## src/rtl/prog_loader_pkg.sv

```systemverilog
// Shared definitions for the instruction-memory loader: FSM encoding, default widths
// and the header-byte to word-count mapping.
package prog_loader_pkg;

   localparam int ADDR_W_DEF  = 8;
   localparam int INSTR_W_DEF = 16;
   localparam int BYTE_W_DEF  = 8;

   typedef enum logic [2:0] {
      ST_IDLE = 3'd0,
      ST_HDR  = 3'd1,
      ST_HI   = 3'd2,
      ST_LO   = 3'd3,
      ST_CSUM = 3'd4,
      ST_DONE = 3'd5,
      ST_ERR  = 3'd6
   } state_t;

   // A header of zero encodes a full 256-word image, hence the extra counter bit.
   function automatic logic [BYTE_W_DEF:0] hdr_count(input logic [BYTE_W_DEF-1:0] hdr);
      return (hdr == '0) ? (BYTE_W_DEF+1)'(1 << BYTE_W_DEF) : {1'b0, hdr};
   endfunction

endpackage

```

## src/rtl/prog_loader.sv

```systemverilog
// Byte-stream loader: packs big-endian words into instruction memory, one write strobe
// 1 cycle after each low-byte accept; in_ready is a registered level, core held until checksum passes.
module prog_loader
   import prog_loader_pkg::*;
#(
   parameter int ADDR_W  = ADDR_W_DEF,
   parameter int INSTR_W = INSTR_W_DEF,
   parameter int BYTE_W  = BYTE_W_DEF
)(
   input  logic               clk,
   input  logic               reset,
   input  logic               start,
   input  logic               in_valid,
   input  logic [BYTE_W-1:0]  in_data,
   output logic               in_ready,
   output logic               mem_we,
   output logic [ADDR_W-1:0]  mem_addr,
   output logic [INSTR_W-1:0] mem_wdata,
   output logic               core_hold,
   output logic               done,
   output logic               error
);

   localparam int CNT_W = BYTE_W + 1;

   state_t              state;
   logic [CNT_W-1:0]    count;
   logic [BYTE_W-1:0]   acc;
   logic [BYTE_W-1:0]   hi_byte;
   logic                accept;

   assign accept = in_valid && in_ready;

   always_ff @(posedge clk or negedge reset) begin
      if (!reset) begin
         state     <= ST_IDLE;
         in_ready  <= 1'b0;
         mem_we    <= 1'b0;
         mem_addr  <= '0;
         mem_wdata <= '0;
         core_hold <= 1'b1;
         done      <= 1'b0;
         error     <= 1'b0;
         count     <= '0;
         acc       <= '0;
         hi_byte   <= '0;
      end else begin
         mem_we <= 1'b0;
         // Address advances on the edge that retires the pending write.
         if (mem_we)
            mem_addr <= mem_addr + 1'b1;

         case (state)
            ST_IDLE, ST_DONE, ST_ERR: begin
               if (start) begin
                  state     <= ST_HDR;
                  in_ready  <= 1'b1;
                  done      <= 1'b0;
                  error     <= 1'b0;
                  core_hold <= 1'b1;
                  mem_addr  <= '0;
                  acc       <= '0;
               end
            end
            ST_HDR: begin
               if (accept) begin
                  count <= hdr_count(in_data);
                  acc   <= acc ^ in_data;
                  state <= ST_HI;
               end
            end
            ST_HI: begin
               if (accept) begin
                  hi_byte <= in_data;
                  acc     <= acc ^ in_data;
                  state   <= ST_LO;
               end
            end
            ST_LO: begin
               if (accept) begin
                  acc       <= acc ^ in_data;
                  count     <= count - 1'b1;
                  mem_we    <= 1'b1;
                  mem_wdata <= {hi_byte, in_data};
                  state     <= (count != CNT_W'(1)) ? ST_HI : ST_CSUM;
               end
            end
            ST_CSUM: begin
               // Entering DONE/ERR always lands at least one edge after the last write strobe.
               if (accept) begin
                  in_ready <= 1'b0;
                  if (in_data == acc) begin
                     state     <= ST_DONE;
                     done      <= 1'b1;
                     core_hold <= 1'b0;
                  end else begin
                     state     <= ST_ERR;
                     error     <= 1'b1;
                     core_hold <= 1'b1;
                  end
               end
            end
            default: begin
               state    <= ST_IDLE;
               in_ready <= 1'b0;
            end
         endcase
      end
   end

endmodule

```

## config.mk

```make
export PLATFORM = asap7
export DESIGN_NAME = prog_loader
export DESIGN_NICKNAME = d
export VERILOG_FILES = /design/src/rtl/prog_loader_pkg.sv /design/src/rtl/prog_loader.sv
export SDC_FILE = /design/constraint.sdc
export NUM_CORES = 1
export LEC_CHECK = 0
export ABC_AREA = 1
export ABC_CLOCK_PERIOD_IN_PS = 365
export BUFFER_PORTS_ARGS = -buffer_cell BUFx2_ASAP7_75t_R
export CELL_PAD_IN_SITES_DETAIL_PLACEMENT = 1
export CELL_PAD_IN_SITES_GLOBAL_PLACEMENT = 1
export CORE_ASPECT_RATIO = 1.5
export CORE_MARGIN = 1.2
export CORE_UTILIZATION = 45
export CORNER = TC
export CTS_BUF_LIST = BUFx2_ASAP7_75t_R
export CTS_CLUSTER_DIAMETER = 25
export CTS_CLUSTER_SIZE = 25
export DETAILED_ROUTE_END_ITERATION = 10
export HOLD_SLACK_MARGIN = 3.0
export PLACE_DENSITY = 0.79
export SETUP_SLACK_MARGIN = 30.0
export SYNTH_ARGS = -nofsm -noshare
export SYNTH_HDL_FRONTEND = slang
export SYNTH_SLANG_ARGS = --single-unit
export TNS_END_PERCENT = 50
```

## constraint.sdc

```tcl
# times in ps, capacitances in fF
create_clock -name clk -period 365 [get_ports clk]
set_input_delay 91.25 -clock clk [delete_from_list [all_inputs] [get_ports clk]]
set_output_delay 91.25 -clock clk [all_outputs]
set_load 0.5 [all_outputs]
```

==> results of run 1 <==
metal layers:
metal	vias up	part of all wire [%]	GRT usage, %
M1	1211	-	-
M2	1720	36	14.36
M3	111	55	15.81
M4	36	5.7	2.039
M5	0	3.9	2.961
M6	0	0	0
M7	-	0	0
final cells by class:
type / instances / area (µm²)
multi-input combinational: 207 / 21.00
fill: 773 / 44.57
inverter: 58 / 2.581
tap: 90 / 2.624
timing repair buffer: 48 / 3.732
tie: 57 / 2.493
sequential: 57 / 21.61
clock buffer: 9 / 0.6561
clock inverter: 7 / 0.4666
power by group through the flow:
stage               sequential, W  clock [W]  combinational [W]
floorplan                0.000356          0           0.000395
detailed placement       0.000373          0           0.000455
global route             0.000373   0.000111           0.000480
finish                   0.000366   0.000102           0.000453
global placement         0.000370          0           0.000450
CTS                      0.000367   0.000104           0.000457
cell usage after synthesis, drive strengths merged:
library cell | count | area, µm²
OA21 | 15 | 1.531
NAND3 | 1 | 0.1604
INV | 58 | 2.581
AO21 | 37 | 3.237
OA211 | 2 | 0.2333
XOR2 | 9 | 1.443
AND2 | 5 | 0.4374
AO22 | 2 | 0.2624
OR4 | 2 | 0.2041
DFFASRHQN | 57 | 21.61
AND3 | 10 | 0.8748
BUF | 12 | 1.283
OR3 | 4 | 0.3499
AOI21 | 10 | 1.166
NAND2 | 38 | 3.674
AND4 | 2 | 0.2041
NOR2 | 41 | 3.645
AOI211 | 2 | 0.3499
TIEHI | 1 | 0.04374
OAI22 | 1 | 0.1458
OAI21 | 25 | 2.916
NOR3 | 1 | 0.1604
stage by stage:
step | hold slack, ps | cells | setup WS, ps
after detailed placement | 61.47 | 517 | 54.39
after CTS | 45.38 | 533 | 51.08
after global routing | 39.76 | 533 | 36.22
final | 44.00 | 533 | 51.04
after global placement | 60.96 | 517 | 62.40
after floorplan | 57.50 | 391 | 97.32
state kept, by name (all words and copies together) (netlist names):
name	flops
mem_wdata	16
count	9
acc	8
hi_byte	8
mem_addr	8
state	3
core_hold	1
done	1
error	1
in_ready	1
mem_we	1
final timing paths:
path	to	start	depth (start not counted)	slack (ps)
worst min-delay path	mem_addr[4]$_DFF_PN0_	reset	2	44
worst max register to register	mem_wdata[14]$_DFFE_PN0P_	state[0]$_DFFE_PN0P_	6	51
min in group clk	hi_byte[4]$_DFFE_PN0P_	in_data[4]	2	53
worst min register to register	count[7]$_DFFE_PN0P_	count[7]$_DFFE_PN0P_	1	59
max in group asynchronous	core_hold$_DFFE_PN1P_	reset	2	270
worst max-delay path	mem_wdata[14]$_DFFE_PN0P_	state[0]$_DFFE_PN0P_	6	51
cells by family after synthesis:
group,after synthesis
XOR/XNOR,9
AND/OR/NAND/NOR,104
buffers and inverters,70
AO/OA/AOI/OAI,94
flip-flops,57
other,1
worst max-delay path: cells and delay by family (launching register included):
family                 cells  cell delay, ps
flip-flops                 1              93
AND/OR/NAND/NOR            4             123
buffers and inverters      1              47
AO/OA/AOI/OAI              1              25
==> impl_results.md, run 1 <==
- DIE HEIGHT: 14.85 µm
- Post-CTS Setup Repair Bufs: 0
- Die span in x: 10.70 µm
- Vias in the first global route: 3134
- Std cell rows: 45
- Placed cell area: 54.03 µm²
- Netlist Area Pre-Place: 46.51 µm²
- Slowest CP cell: DFFASRHQNx1
- Routed wl M3: 481 µm
- Fraction of the mapped netlist area in adder cells: 0%
- Clk pwr share: 11.1%
- Dpl hpwl: 681.7 µm
- Fmax: 3185 MHz
- Post-CTS Hold Buffers: 0
- Post-synthesis sequential area ratio: 46.46%
- Hold crit path type: in2async
- Switch Pwr: 0.0003770 W
- Critical path endpoint category: flop
- DR WL M4: 50 µm
- Yosys cell types: 27
- Post-synthesis xor/xnor area fraction: 3.103%
- RSZ-0062 raised after global routing: no
- Gr usage total: 7.278%
- Iter 0 DRT Violations: 68
- Max-slew headroom: 65.72%
- Sequential power share: 39.7%
- Final setup TNS: 0 ps
- Max-cap viol count: 0
- N_diodes: 0
- Clk root buf: BUFx2
- Compound-Gate Fraction of Synth Area: 21.16%
- Clk_skew: 5.817 ps
- Port bufs: 40
- CTS tree: done
- Wire length on M2: 315 µm
- Post-layout util: 55.31%
- #FFs+latches synth: 57
- Core Box Area: 99.73 µm²
- Mapped Avg Cell Area: 0.1388 µm²
- # setup viols final: 0
- Worst IR Drop VDD: 2913 µV
- Drt wl/cell: 1.653 µm
- Full die area: 158.9 µm²
- CP required: 412 ps
- GRT Residual Overflow: 0
- Slew @ Worst Pin: 109.7 ps
- Comb pwr share: 49.2%
- Initial Utilization: 46.64%
- Int Power: 0.0005436 W
- DR DRC count: 0
- H-tree depth: 3
- Fraction of layout cells with a size suffix above 1: 23.70%
- Total Routed Length: 881 µm
- First-pass GRT wire length: 1480 µm
- PostCTS Resize Cnt: 0
- Worst skew pair latency: 63 ps
- CP Cell Sequence: NOR2x2 -> NAND2x2 -> NOR2x1 -> BUFx3 -> NAND2x1 -> OA21x2
- Clock sink count: 57
- Fin. Hold Viols: 0
- Non-Filler Cell Area, Final: 55.16 µm²
- TritonCTS Buffers: 9
- Class of the most critical setup path: reg2reg
- Worst Path Arrival: 361 ps
- Slowest cell delay on critical path: 93 ps
- Tmin final: 314.0 ps
- Largest net degree at the start of global routing: 58
- Area Overhead vs Synth: 18.59%
- Cells after Synth: 335
- Switch share: 40.95%
- Tcrit/Tclk final: 86.02%
- Final Max Slew Viols: 0
- Most frequent cells in the layout: 57 x DFFASRHQNx1, 57 x TIEHIx1, 55 x INVx1
- Clk buf depth: 2
- Vias: 3078
- Status: complete, no violations
- Crit start category: flop
- Top Ports: 41
- Tot Pwr: 0.0009207 W
- Post-synthesis simple-gate area fraction: 20.88%
- Final #Nets: 450
- Largest family of logic cells by synthesized area: compound AO/OA/AOI/OAI gates
- Max FO, Critical Path: 33
- LEAKAGE: 34.42 nW
- Clock transition at path regs: 30 ps
- Avg Vias per Cell: 5.775
- DRT Pass-1 Iters: 3
- Ys Warns: 1
- Remaining antenna violation count: 0
- RePlAce Congestion: 0.5185
- Pwr dens: 16690 nW/µm²
Note: power is estimated with default switching activity, not from simulation.
==> inputs of run 2 (changes only) <==
--- a/config.mk
+++ b/config.mk
@@ -6,7 +6,6 @@
 export NUM_CORES = 1
 export LEC_CHECK = 0
 export ABC_AREA = 1
-export ABC_CLOCK_PERIOD_IN_PS = 365
 export BUFFER_PORTS_ARGS = -buffer_cell BUFx2_ASAP7_75t_R
 export CELL_PAD_IN_SITES_DETAIL_PLACEMENT = 1
 export CELL_PAD_IN_SITES_GLOBAL_PLACEMENT = 1
@@ -20,6 +19,7 @@
 export DETAILED_ROUTE_END_ITERATION = 10
 export HOLD_SLACK_MARGIN = 3.0
 export PLACE_DENSITY = 0.79
+export REMOVE_ABC_BUFFERS = 1
 export SETUP_SLACK_MARGIN = 30.0
 export SYNTH_ARGS = -nofsm -noshare
 export SYNTH_HDL_FRONTEND = slang
==> run 2 against run 1 <==
Against the previous run:
- non-clock buffer count grew 1
- setup slack improved by 1.5 ps
- clock power about the same
- largest cell class unchanged
- final cell count is 0.19% higher
- power rose by 0.35%
- critical path type unchanged
==> impl_results.md, run 2 (synthesis results as in run 1) <==
- Pwr dens: 16730 nW/µm²
- First-pass GRT wire length: 1434 µm
- FF-to-FF Start: state[0]$_DFFE_PN0P_
- Drt wl/cell: 1.610 µm
- Vias: 3142
- # setup viols final: 0
- Final setup TNS: 0 ps
- Iter 0 DRT Violations: 67
- DRT Pass-1 Iters: 2
- Clk root buf: BUFx2
- Core Box Area: 99.73 µm²
- Most frequent cells in the layout: 57 x DFFASRHQNx1, 57 x TIEHIx1, 55 x INVx1
- Comb pwr share: 49.3%
- Status: complete, no violations
- Port bufs: 40
- Cells after DPL: 518
- Area Overhead vs Synth: 18.75%
- Largest net degree at the start of global routing: 34
- Fin cells: 534
- Reg2reg end: acc[4]$_DFFE_PN0P_
- Avg Vias per Cell: 5.884
- CTS tree: done
- Tcrit/Tclk final: 85.60%
- Int Power: 0.0005491 W
- LEAKAGE: 34.49 nW
- Top reg by flops: mem_wdata
- Top flop regs: mem_wdata (16), count (9)
- Hold crit path type: in2async
- Post-CTS Setup Repair Bufs: 0
- Non-Filler Cell Area, Final: 55.23 µm²
- RePlAce Congestion: 0.5318
- Critical path endpoint category: flop
- Clk buf depth: 2
- Dpl hpwl: 659.5 µm
- Fin. Hold Viols: 0
- Total Routed Length: 860 µm
- Worst IR Drop VDD: 3759 µV
- Tmin final: 312.5 ps
- Worst skew pair latency: 62 ps
- Gr usage total: 7.007%
- DR DRC count: 0
- Switch share: 40.57%
- CP required: 407 ps
- H-tree depth: 3
- Clk pwr share: 11.0%
- PostCTS Resize Cnt: 0
- Fraction of layout cells with a size suffix above 1: 23.87%
- Crit start category: flop
- RSZ-0062 raised after global routing: no
- Remaining antenna violation count: 0
- DIE HEIGHT: 14.85 µm
- Worst Path Arrival: 355 ps
- Final Max Slew Viols: 0
- Switch Pwr: 0.0003748 W
- Placed cell area: 54.12 µm²
- Fmax: 3201 MHz
- N_diodes: 0
- Full die area: 158.9 µm²
- Class of the most critical setup path: reg2reg
- Post-CTS Hold Buffers: 0
- Max-cap viol count: 0
- Die span in x: 10.70 µm
- Clock sink count: 57
- Top Ports: 41
- Max-slew headroom: 62.26%
- Tot Pwr: 0.0009239 W
- Sequential power share: 39.7%
- R2R Setup Slk: 53 ps
- Post-layout util: 55.38%
- Vias in the first global route: 3056
- Clock transition at path regs: 30 ps
- Max FFs per register: 16
- TritonCTS Buffers: 9
- Worst reg2reg path depth: 8
- Max FO, Critical Path: 16
- GRT Residual Overflow: 0
- Std cell rows: 45
- Final #Nets: 451
- Initial Utilization: 46.64%
- Slew @ Worst Pin: 120.8 ps
- Clk_skew: 5.239 ps
[run 2: worst max-delay path by stage]
stage / from / endpoint / slack [ps] / cells after the start
finish: state[0]$_DFFE_PN0P_ / acc[4]$_DFFE_PN0P_ / 53 / 8
global route: state[0]$_DFFE_PN0P_ / acc[4]$_DFFE_PN0P_ / 36 / 8
CTS: state[1]$_DFFE_PN0P_ / done$_DFFE_PN0P_ / 52 / 6
detailed placement: state[1]$_DFFE_PN0P_ / done$_DFFE_PN0P_ / 56 / 6
global placement: state[1]$_DFFE_PN0P_ / error$_DFFE_PN0P_ / 60 / 6
floorplan: state[1]$_DFFE_PN0P_ / acc[0]$_DFFE_PN0P_ / -4 / 7
[run 2: final cells by class]
class,instances,area [µm²]
Timing Repair Buffer,49,3.820
Tap cell,90,2.624
Multi-Input combinational cell,207,21.00
Clock buffer,11,0.8019
Inverter,58,2.581
Tie cell,57,2.493
Clock inverter,5,0.3062
Fill cell,760,44.50
Sequential cell,57,21.61
[run 2: worst max-delay path, cell delays in order, from the launching register on]
cell and delay [ps]:
DFFASRHQNx1 92, INVx1 30, OAI21x1 33, INVx1 24
OAI21x1 15, AO21x1 18, BUFx3 41, NAND2x1 21
OAI21x1 11
[run 2: metrics by stage]
step	hold WS, ps	setup slack [ps]
3_5_place_dp	60.86	55.97
3_3_place_gp	60.60	59.77
5_1_grt	32.82	36.48
2_1_floorplan	57.50	-4.093
6_report	39.71	52.55
4_1_cts	39.53	52.12
[run 2: per-layer routing]
layer,routed length (µm),part of all wire [%],global-route usage [%]
M7,0,0,0
M5,45,5.2,3.669
M3,468,54,15.02
M4,49,5.7,1.548
M6,0,0,0
M2,296,34,13.71
[run 2: power groups by stage]
stage | logic (W) | registers [W] | clock network [W]
5_1_grt | 0.000484 | 0.000372 | 0.000109
6_report | 0.000456 | 0.000366 | 0.000102
4_1_cts | 0.000460 | 0.000367 | 0.000103
3_5_place_dp | 0.000458 | 0.000373 | 0
3_3_place_gp | 0.000451 | 0.000370 | 0
2_1_floorplan | 0.000362 | 0.000363 | 0
